[src/rtl/rr_arbiter_4to1_mux_ctrl.sv]
`default_nettype none
// ============================================================================
// Module      : rr_arbiter_4to1_mux_ctrl
// Description : Round-robin arbiter in front of a shared N-bit 4-to-1 mux.
//               One pending requester wins each transfer. Its word goes
//               through the mux and into a single registered output slot.
//               The slot has a valid/ready handshake and a source tag.
// Ports       : clk        - rising-edge clock
//               rst_n      - synchronous reset, active-low
//               in_valid   - per-requester valid (bit k = requester k)
//               in_data0-3 - requester words (mux inputs 0..3)
//               in_ready   - one-hot capture strobe (combinational)
//               grant_sel  - mux select of current winner (combinational)
//               out_valid  - output slot holds a word
//               out_data   - registered mux output
//               out_src    - requester index that supplied out_data
//               out_ready  - consumer accepts out_data this cycle
// Revision    : 1.0 - initial release
// ============================================================================
module rr_arbiter_4to1_mux_ctrl #(
    parameter int N = 4
) (
    input  logic         clk,
    input  logic         rst_n,
    input  logic [3:0]   in_valid,
    input  logic [N-1:0] in_data0,
    input  logic [N-1:0] in_data1,
    input  logic [N-1:0] in_data2,
    input  logic [N-1:0] in_data3,
    output logic [3:0]   in_ready,
    output logic [1:0]   grant_sel,
    output logic         out_valid,
    output logic [N-1:0] out_data,
    output logic [1:0]   out_src,
    input  logic         out_ready
);

    typedef enum logic [0:0] {
        EMPTY = 1'b0,
        FULL  = 1'b1
    } state_t;

    state_t       r_state;
    state_t       w_state_nxt;
    logic [1:0]   r_ptr;
    logic [N-1:0] r_out_data;
    logic [1:0]   r_out_src;

    logic [1:0]   w_winner;
    logic [1:0]   w_idx;
    logic         w_found;
    logic         w_any_valid;
    logic         w_free;
    logic         w_capture;
    logic [N-1:0] w_mux_data;

    assign w_any_valid = |in_valid;
    assign out_valid   = (r_state == FULL);
    assign w_free      = !out_valid || out_ready;
    // rst_n gates the capture so that no requester sees in_ready during a
    // reset cycle; the word it would hand over would be thrown away.
    assign w_capture   = w_free && w_any_valid && rst_n;

    // Rotating priority search: ptr+1 first, ptr itself last. When nothing
    // is pending the default ptr+1 is left on the select.
    always_comb begin
        w_found  = 1'b0;
        w_winner = r_ptr + 2'd1;
        w_idx    = 2'd0;
        for (int i = 1; i <= 4; i++) begin
            w_idx = r_ptr + 2'(i);
            if (!w_found && in_valid[w_idx]) begin
                w_found  = 1'b1;
                w_winner = w_idx;
            end
        end
    end

    assign grant_sel = w_winner;
    assign in_ready  = w_capture ? (4'b0001 << w_winner) : 4'b0000;

    always_comb begin
        w_mux_data = in_data0;
        case (grant_sel)
            2'd0:    w_mux_data = in_data0;
            2'd1:    w_mux_data = in_data1;
            2'd2:    w_mux_data = in_data2;
            default: w_mux_data = in_data3;
        endcase
    end

    // Next-state: a capture always leaves the slot full (covers the
    // simultaneous drain-and-refill case); a drain without refill empties it.
    always_comb begin
        w_state_nxt = r_state;
        case (r_state)
            EMPTY: begin
                if (w_capture) begin
                    w_state_nxt = FULL;
                end
            end
            FULL: begin
                if (w_capture) begin
                    w_state_nxt = FULL;
                end else if (out_ready) begin
                    w_state_nxt = EMPTY;
                end
            end
            default: w_state_nxt = EMPTY;
        endcase
    end

    always_ff @(posedge clk) begin
        if (!rst_n) begin
            r_state    <= EMPTY;
            r_ptr      <= 2'd3;
            r_out_data <= '0;
            r_out_src  <= 2'd0;
        end else begin
            r_state <= w_state_nxt;
            if (w_capture) begin
                r_out_data <= w_mux_data;
                r_out_src  <= w_winner;
                r_ptr      <= w_winner;
            end
        end
    end

    assign out_data = r_out_data;
    assign out_src  = r_out_src;

endmodule
`default_nettype wire

[config.mk]
export PLATFORM = ihp-sg13g2
export DESIGN_NAME = rr_arbiter_4to1_mux_ctrl
export DESIGN_NICKNAME = d
export VERILOG_FILES = /design/src/rtl/rr_arbiter_4to1_mux_ctrl.sv
export SDC_FILE = /design/constraint.sdc
export NUM_CORES = 1
export LEC_CHECK = 0
export ABC_AREA = 1
export ABC_CLOCK_PERIOD_IN_PS = 1900
export BUFFER_PORTS_ARGS = -buffer_cell sg13g2_buf_2
export CORE_MARGIN = 25
export CORE_UTILIZATION = 30
export DETAILED_ROUTE_END_ITERATION = 8
export PLACE_DENSITY = 0.5
export SLEW_MARGIN = 30
export SYNTH_ARGS = -nofsm -noshare
export SYNTH_HDL_FRONTEND = slang
export SYNTH_SLANG_ARGS = --single-unit
[constraint.sdc]
create_clock -name clk -period 1.9 [get_ports clk]
set_input_delay 0.19 -clock clk [delete_from_list [all_inputs] [get_ports clk]]
set_output_delay 0.19 -clock clk [all_outputs]
set_load 0.02 [all_outputs]
==> run summary, run 1 <==
status: complete, no violations
GR peak layer: Metal2
Synth Instances: 130
Metal3 WL post-DR: 1.96 mm
cell row count: 18
CTS max path bufs: 2
unrepaired setup endpoints after global routing: false
WHS: 0.234 ns
max-fanout violation count: 0
most used cell, CP: nand2_2
GP Congestion: 0.530
critical path startpoint category: flop
first drt pass iteration count: 4
Synth area leader: dfrbpq_1
Fillers: 325
worst path buffer plus inverter count: 4
Worst-Skew Late Latency: 0.16 ns
largest net degree at the start of global routing: 9
Critical Path Fanout Max: 8
Buffers on Ports: 35
number of global-route vias before repair: 935
period utilization: 0.912
Area Growth Syn to Fin: 31.8%
Crit path required time: 1.71 ns
peak supply drop: 0.0280 V
first-pass GRT wire length: 5.58 mm
H-tree depth: 1
crit path capture type: output pin
Ys Warns: 1
endpoints failing hold: 0
initial DRC count: 87
crit-path cells: buf_2 -> nand2_1 -> nand2_1 -> nand2_1 -> nand2_2 -> nor2b_2 -> nand2_2 -> nor2_2 -> inv_1 -> nand2_2 -> buf_2 -> nand2_2 -> nor2_1 -> buf_2
f_max: 577 MHz
Slew headroom: 0.890
Final min period: 1.73 ns
dpl hpwl: 3.17 mm
CP max-delay cell: dfrbpq_2
CTS tree: built
antenna-violating nets left: 0
drt wl/cell: 20.1 um
#FFs+latches synth: 9
kind of critical path: reg2out
ant diodes: 0
clock net sink count: 9
vias per inst: 5.05
commonest cells after routing, fill and taps aside: buf_2, nand2_1, nand3_1
gr ovfl total: 0
Netlist cell types: 20
fin. max-slew vios: 0
CTS root buf: buf_2
syn avg cell area: 11.3 um2
Mapped Area: 1470 um2
Setup TNS: 0 ns
post-synth top area share: 0.301
Setup Skew: 0.00617 ns
Area contributors post-synth: dfrbpq_1, nand2_1, nand3_1
Worst-Margin Slew: 0.276 ns
Metal4 Routed Length: 38 um
final WL: 3.72 mm
area of the multi-input gates: 942 um2
Clk pin slew, worst setup/hold paths: 0.06 ns
total number of vias: 935
PD cells: 677 nW/um2
Initial Utilization: 0.312
core area: 4700 um2
total power: 1310 uW
LEAKAGE: 0.178 uW
Top delay family on crit path: simple AND/OR/NAND/NOR gates
Metal2 usage: 0.0743
Die Span Y: 120 um
Metal4 Usage GRT: 0
CTS Hold Bufs: 0
setup violators final: 0
CP arrival: 1.54 ns
Nets: 209
Seq. cell area: 443 um2
GR Util Metal3: 0.0684
die area: 14400 um2
initial antenna violation count: 0
top-level I/O count: 36
share of layout cells above drive strength 1: 0.324
commonest non-fill, non-tap cell in the layout: buf_2
CP peak stage delay: 0.24 ns
DRT Metal2 WL: 1.73 mm
register area share after synthesis: 0.301
min-delay worst type: in2reg
Max-Cap Viols: 0
Num CTS Buffers: 3
total track usage: 0.0356
die width: 120 um
Post-route DRC: 0
Well Taps: 0
[report_power, final]
part	switching [uW]	internal, uW
sequential	33.1	343
clock	42.3	33.0
combinational	536	320
[timing repair]
| item | in CTS | in global routing |
|---|---|---|
| gates resized for setup | 0 | 6 |
| setup endpoints to repair | 0 | 8 |
| setup buffers | 0 | 3 |
[worst register-to-register path: stages, from the launching register on]
cell and delay [ns]:
dfrbpq_2 0.24, buf_2 0.12, nand2_1 0.06, nand2_1 0.08
nand2_1 0.07, nand2_2 0.06, nor2b_2 0.12, nand2_2 0.09
nand2_2 0.04, nand2_1 0.06, nand2_2 0.05, buf_1 0.17
nor2_2 0.09, nand2_1 0.04, nor2b_1 0.15, a21oi_2 0.08
[through the flow]
step / utilization / setup WS (ns) / std cells / cell area [um2]
after detailed placement: 0.396 / 0.203 / 178 / 1860
after CTS: 0.403 / 0.0242 / 182 / 1890
after global placement: 0.396 / 0.238 / 178 / 1860
after floorplan: - / 0.388 / 138 / 1520
final: 0.411 / 0.167 / 185 / 1930
after global routing: 0.411 / 0.0172 / 185 / 1930
[flip-flops by register name (all words and copies together) (netlist names)]
| register | flops |
|---|---|
| r_ptr | 2 |
| out_data | 4 |
| out_valid | 1 |
| out_src | 2 |
[worst paths after layout]
check	start	end	slack [ns]	depth (start not counted)
max	r_ptr[0]$_SDFFE_PN1P_	in_ready[0]	0.17	14
max reg2reg	r_ptr[0]$_SDFFE_PN1P_	out_data[1]$_SDFFE_PN0P_	0.26	15
min	out_ready	out_valid$_SDFF_PN0_	0.23	4
min reg2reg	out_src[0]$_SDFFE_PN0P_	out_src[0]$_SDFFE_PN0P_	0.31	2
[cells in the mapped netlist]
master    number
nand2_1       40
nand3_1       15
nor2_1        14
a21oi_1       11
dfrbpq_1       9
inv_1          9
nand2_2        9
nor2b_1        6
a21oi_2        2
inv_2          2
nand2b_1       2
nor2b_2        2
o21ai_1        2
buf_8          1
nor2_2         1
nor3_1         1
nor4_1         1
tiehi          1
xnor2_1        1
xor2_1         1
[layout make-up]
type | instances | area share
Multi-Input combinational cell | 108 | 0.487
Sequential cell | 9 | 0.229
Timing Repair Buffer | 44 | 0.200
Tie cell | 9 | 0.0338
Inverter | 11 | 0.0329
Clock buffer | 3 | 0.0141
Clock inverter | 1 | 0.00282
[logic make-up (layout without fill, tap and decap cells)]
family                 after synthesis  in the layout  share of synthesized area
buffers and inverters               12             59                     0.0594
XOR/XNOR                             2              2                     0.0198
other                                1              9                    0.00495
AND/OR/NAND/NOR                     91             91                      0.515
flip-flops                           9              9                      0.301
AO/OA/AOI/OAI                       15             15                      0.100
[metal layers]
metal,vias up,share of wire
Metal4,0,0.010
Metal1,521,-
Metal5,-,0
Metal3,4,0.53
Metal2,410,0.46
(Power assumes the default switching activity.)
==> run 2: changes to the inputs <==
Settings changed: BUFFER_PORTS_ARGS -buffer_cell sg13g2_buf_2 to default, CORE_MARGIN 25 to default, DONT_BUFFER_PORTS from default to 1, PLACE_DENSITY 0.5 to 0.42.
==> run summary, run 2 (synthesized netlist as in run 1, its figures left out) <==
Post-route DRC: 0 (unchanged)
max FFs per register: 4 (unchanged)
total track usage: 0.0427 (+0.00711)
Sw Ratio: 0.471 (+0.00329)
Worst-Margin Slew: 0.421 ns (+0.145 ns)
gr ovfl total: 0 (unchanged)
cell row count: 18 (unchanged)
final WL: 3.23 mm (-13%)
Die Span Y: 105 um (-13%)
Buffers on Ports: 0 (-100%)
initial DRC count: 45 (-48%)
setup violators final: 0 (unchanged)
min-delay worst type: in2reg
critical path startpoint category: flop
unrepaired setup endpoints after global routing: false
Worst-Skew Late Latency: 0.16 ns (about the same)
Initial Utilization: 0.310 (-0.00215)
Seq. cell area: 443 um2 (unchanged)
first-pass GRT wire length: 5.15 mm (-7.7%)
area of the multi-input gates: 951 um2 (+0.96%)
fin. max-slew vios: 0 (unchanged)
Seq pwr share: 0.337 (+0.050)
Critical Path Fanout Max: 8 (unchanged)
Crit path required time: 1.71 ns (about the same)
total number of vias: 808 (-14%)
PD cells: 754 nW/um2 (+11%)
CTS Hold Bufs: 0 (unchanged)
LEAKAGE: 0.195 uW (+9.5%)
crit path capture type: output pin
CP arrival: 1.50 ns (-0.04 ns)
commonest non-fill, non-tap cell in the layout: nand2_1
final instance area: 1630 um2 (-15%)
antenna-violating nets left: 0 (unchanged)
largest net degree at the start of global routing: 9 (unchanged)
max-fanout violation count: 0 (unchanged)
Area Growth Syn to Fin: 11.4%
Setup WS post-layout: 0.206 ns (+0.0390 ns)
top-level I/O count: 36 (unchanged)
period utilization: 0.891 (-0.0206)
Clk pin slew, worst setup/hold paths: 0.04 ns (-0.02 ns)
CTS max path bufs: 2 (unchanged)
Nets: 173 (-17%)
Final min period: 1.69 ns (-0.0390 ns)
CTS tree: built
Setup Skew: 0.00114 ns (-0.00504 ns)
Clk pwr share: 0.084 (+0.026)
GP Congestion: 0.530 (about the same)
status: complete, no violations
die width: 105 um (-13%)
commonest cells after routing, fill and taps aside: nand2_1, nand3_1, nor2_1
core area: 4740 um2 (+0.69%)
Fillers: 343 (+5.5%)
first drt pass iteration count: 4 (unchanged)
number of global-route vias before repair: 823 (-12%)
CTS root buf: buf_4
ant diodes: 0 (unchanged)
dpl hpwl: 2.80 mm (-12%)
H-tree depth: 1 (unchanged)
Pint: 651 uW (-6.5%)
drt wl/cell: 21.7 um (+7.9%)
Setup TNS: 0 ns (unchanged)
clock net sink count: 9 (unchanged)
endpoints failing hold: 0 (unchanged)
Num CTS Buffers: 3 (unchanged)
vias per inst: 5.42 (+7.3%)
initial antenna violation count: 0 (unchanged)
die area: 11000 um2 (-23%)
Max-Cap Viols: 0 (unchanged)
peak supply drop: 0.0151 V (-46%)
combinational group share of total power: 0.580 (-0.075)
DP Area: 1560 um2 (-16%)
share of layout cells above drive strength 1: 0.181 (-0.143)
Well Taps: 0 (unchanged)
Place WS: 0.203 ns (-0.000304 ns)
f_max: 590 MHz (+2.3%)
Switch Pwr: 579 uW (-5.3%)
Slew headroom: 0.832 (-0.0578)
kind of critical path: reg2out
run 2: changes by cell type in the layout (fill, tap and decap cells not counted), sizes merged:
cell  change
buf      -36
run 2: power groups by stage:
stage	Sequential [uW]	Combinational [uW]	Clock [uW]
after global placement	420	693	0
after detailed placement	420	702	0
after floorplan	399	555	0
after global routing	424	821	115
after CTS	417	704	107
final	414	713	103
run 2: cell type report:
type | instances | area share
multi-input combinational | 108 | 0.582
sequential | 9 | 0.271
tie | 9 | 0.0400
inverter | 11 | 0.0389
clock inverter | 1 | 0.00333
clock buffer | 3 | 0.0267
timing repair buffer | 8 | 0.0378
run 2: critical path, stage by stage, from the launching register on:
cell,delay [ns]
dfrbpq_2,0.24
buf_1,0.14
nand2_1,0.07
nand2_1,0.04
nand2_1,0.07
nand2_1,0.08
nor2_1,0.05
nor2_1,0.08
nand2_2,0.08
nor2_1,0.12
inv_1,0.06
nand2_2,0.09
nand2_2,0.09
nor2_2,0.12
run 2: path summary, 6_finish.rpt:
path,from,endpoint,slack (ns),depth (start not counted)
setup / recovery,r_ptr[0]$_SDFFE_PN1P_,in_ready[0],0.21,13
setup reg to reg,r_ptr[0]$_SDFFE_PN1P_,out_data[0]$_SDFFE_PN0P_,0.28,15
hold / removal,rst_n,out_data[0]$_SDFFE_PN0P_,0.16,2
hold reg to reg,out_data[0]$_SDFFE_PN0P_,out_data[0]$_SDFFE_PN0P_,0.38,2
run 2: what timing repair did:
action                                 CTS  global route
endpoints found under the hold margin    0             0
setup buffers                            0             0
resized for setup                        0             6
setup endpoints to repair                0             5
run 2: stage by stage:
stage	std cells	utilization	power, uW	hold slack, ns
3_5_place_dp	145	0.330	1120	0.332
5_1_grt	149	0.345	1360	0.155
2_1_floorplan	138	-	954	0.323
6_report	149	0.345	1230	0.158
3_3_place_gp	145	0.330	1110	0.333
4_1_cts	149	0.340	1230	0.156
run 2: per-layer routing:
| layer | vias up | wire (um) | track usage |
|---|---|---|---|
| Metal1 | 452 | - | - |
| Metal2 | 354 | 1910 | 0.113 |
| Metal3 | 2 | 1320 | 0.0641 |
| Metal4 | 0 | 2 | 0 |
| Metal5 | - | 0 | 0 |
==> run 3: changes to the inputs <==
Settings changed: CTS_BUF_LIST from default to sg13g2_buf_16, HOLD_SLACK_MARGIN from default to 0.06.
==> run summary, run 3 (synthesized netlist as in run 1, its figures left out) <==
LEAKAGE: 0.192 uW (-1.4%)
antenna-violating nets left: 0 (unchanged)
commonest cells after routing, fill and taps aside: nand2_1, nand3_1, nor2_1
first drt pass iteration count: 4 (unchanged)
CTS tree: built
post-CTS setup buffer count: 0 (unchanged)
CTS root buf: buf_16
drt wl/cell: 21.6 um (-0.28%)
commonest non-fill, non-tap cell in the layout: nand2_1
total track usage: 0.0424 (-0.000288)
clock net sink count: 9 (unchanged)
Area Growth Syn to Fin: 17.7%
Max-Cap Viols: 0 (unchanged)
GP Congestion: 0.530 (unchanged)
Final min period: 1.64 ns (-0.0542 ns)
most used cell, CP: nand2_1
number of global-route vias before repair: 821 (-0.24%)
peak supply drop: 0.0151 V (about the same)
dpl cells: 145 (unchanged)
top-level I/O count: 36 (unchanged)
setup violators final: 0 (unchanged)
crit-path cells: buf_1 -> nand2_1 -> nand2_1 -> nand2_1 -> nand2_1 -> nor2_1 -> nor2_1 -> nand2_2 -> nor2_1 -> inv_1 -> nand2_2 -> nand2_2 -> nor2_2
period utilization: 0.863 (-0.0285)
Finished Core Util: 0.364 (+0.0195)
die width: 105 um (unchanged)
fin. max-slew vios: 0 (unchanged)
Clk pin slew, worst setup/hold paths: 0.02 ns (-0.02 ns)
first-pass GRT wire length: 5.14 mm (-0.16%)
Die Span Y: 105 um (unchanged)
Crit path required time: 1.71 ns (about the same)
final instance area: 1730 um2 (+5.7%)
CP arrival: 1.45 ns (-0.05 ns)
share of layout cells above drive strength 1: 0.181 (unchanged)
Num CTS Buffers: 3 (unchanged)
max FFs per register: 4 (unchanged)
endpoints failing hold: 0 (unchanged)
f_max: 610 MHz (+3.3%)
Setup Skew: 0.000380 ns (-0.000756 ns)
die area: 11000 um2 (unchanged)
crit path capture type: output pin
total power: 1420 uW (+16%)
Nets: 173 (unchanged)
gr ovfl total: 0 (unchanged)
fin cells: 149 (unchanged)
cell row count: 18 (unchanged)
total number of vias: 807 (-0.12%)
status: complete, no violations
PD cells: 825 nW/um2 (+9.4%)
CP max-delay cell: dfrbpq_2
unrepaired setup endpoints after global routing: false
CP peak stage delay: 0.23 ns (about the same)
vias per inst: 5.42 (-0.12%)
kind of critical path: reg2out
Critical Path Fanout Max: 8 (unchanged)
ant diodes: 0 (unchanged)
Setup TNS: 0 ns (unchanged)
max-fanout violation count: 0 (unchanged)
largest net degree at the start of global routing: 9 (unchanged)
final WL: 3.23 mm (-0.28%)
Slew headroom: 0.832 (about the same)
Initial Utilization: 0.310 (unchanged)
critical path startpoint category: flop
initial antenna violation count: 0 (unchanged)
DP Area: 1560 um2 (unchanged)
Buffers on Ports: 0 (unchanged)
initial DRC count: 41 (-8.9%)
Post-route DRC: 0 (unchanged)
CTS max path bufs: 2 (unchanged)
Worst-Margin Slew: 0.421 ns (+0.000212 ns)
Well Taps: 0 (unchanged)
min-delay worst type: in2reg
Worst-Skew Late Latency: 0.12 ns (-0.04 ns)
dpl hpwl: 2.80 mm (unchanged)
H-tree depth: 1 (unchanged)
core area: 4740 um2 (unchanged)
-- run 3: layer usage --
layer   GRT usage  wire (um)
Metal5          0          0
Metal4          0          2
Metal3     0.0631       1310
Metal2      0.113       1910
-- run 3: what timing repair did --
| action | CTS | global route |
|---|---|---|
| resized for setup | 0 | 6 |
| setup endpoints to repair | 0 | 5 |
| hold buffers | 0 | 0 |
-- run 3: per-stage QoR --
stage               hold WS, ns  setup slack [ns]
finish                    0.209             0.261
global route              0.213            0.0539
floorplan                 0.323             0.388
global placement          0.333             0.232
CTS                       0.208             0.103
detailed placement        0.332             0.203
-- run 3: worst max-delay path, delay by kind of cell, from the launching register on --
kind	cells	cell delay [ns]
AND/OR/NAND/NOR	11	0.89
buffers and inverters	2	0.20
flip-flops	1	0.23
-- run 3: path summary, 6_finish.rpt --
| path | from | to | slack, ns | cells past startpoint |
|---|---|---|---|---|
| max | r_ptr[0]$_SDFFE_PN1P_ | in_ready[0] | 0.26 | 13 |
| min | rst_n | out_data[0]$_SDFFE_PN0P_ | 0.21 | 2 |
| max reg2reg | r_ptr[0]$_SDFFE_PN1P_ | out_data[0]$_SDFFE_PN0P_ | 0.28 | 15 |
| min reg2reg | out_data[0]$_SDFFE_PN0P_ | out_data[0]$_SDFFE_PN0P_ | 0.37 | 2 |
-- run 3: area by class of cell --
cell class	instances	area (um2)
clock buffers	3	136
multi-input cells	108	951
flip-flops and latches	9	443
tie cells	9	65.3
clock inverters	1	5.44
inverters	11	63.5
fillers	335	3010
repair buffers	8	61.7
-- run 3: report_power, final --
part,internal (uW),total [uW],switching (uW)
logic,247,713,467
clock network,231,294,63.1
registers,346,415,69.1
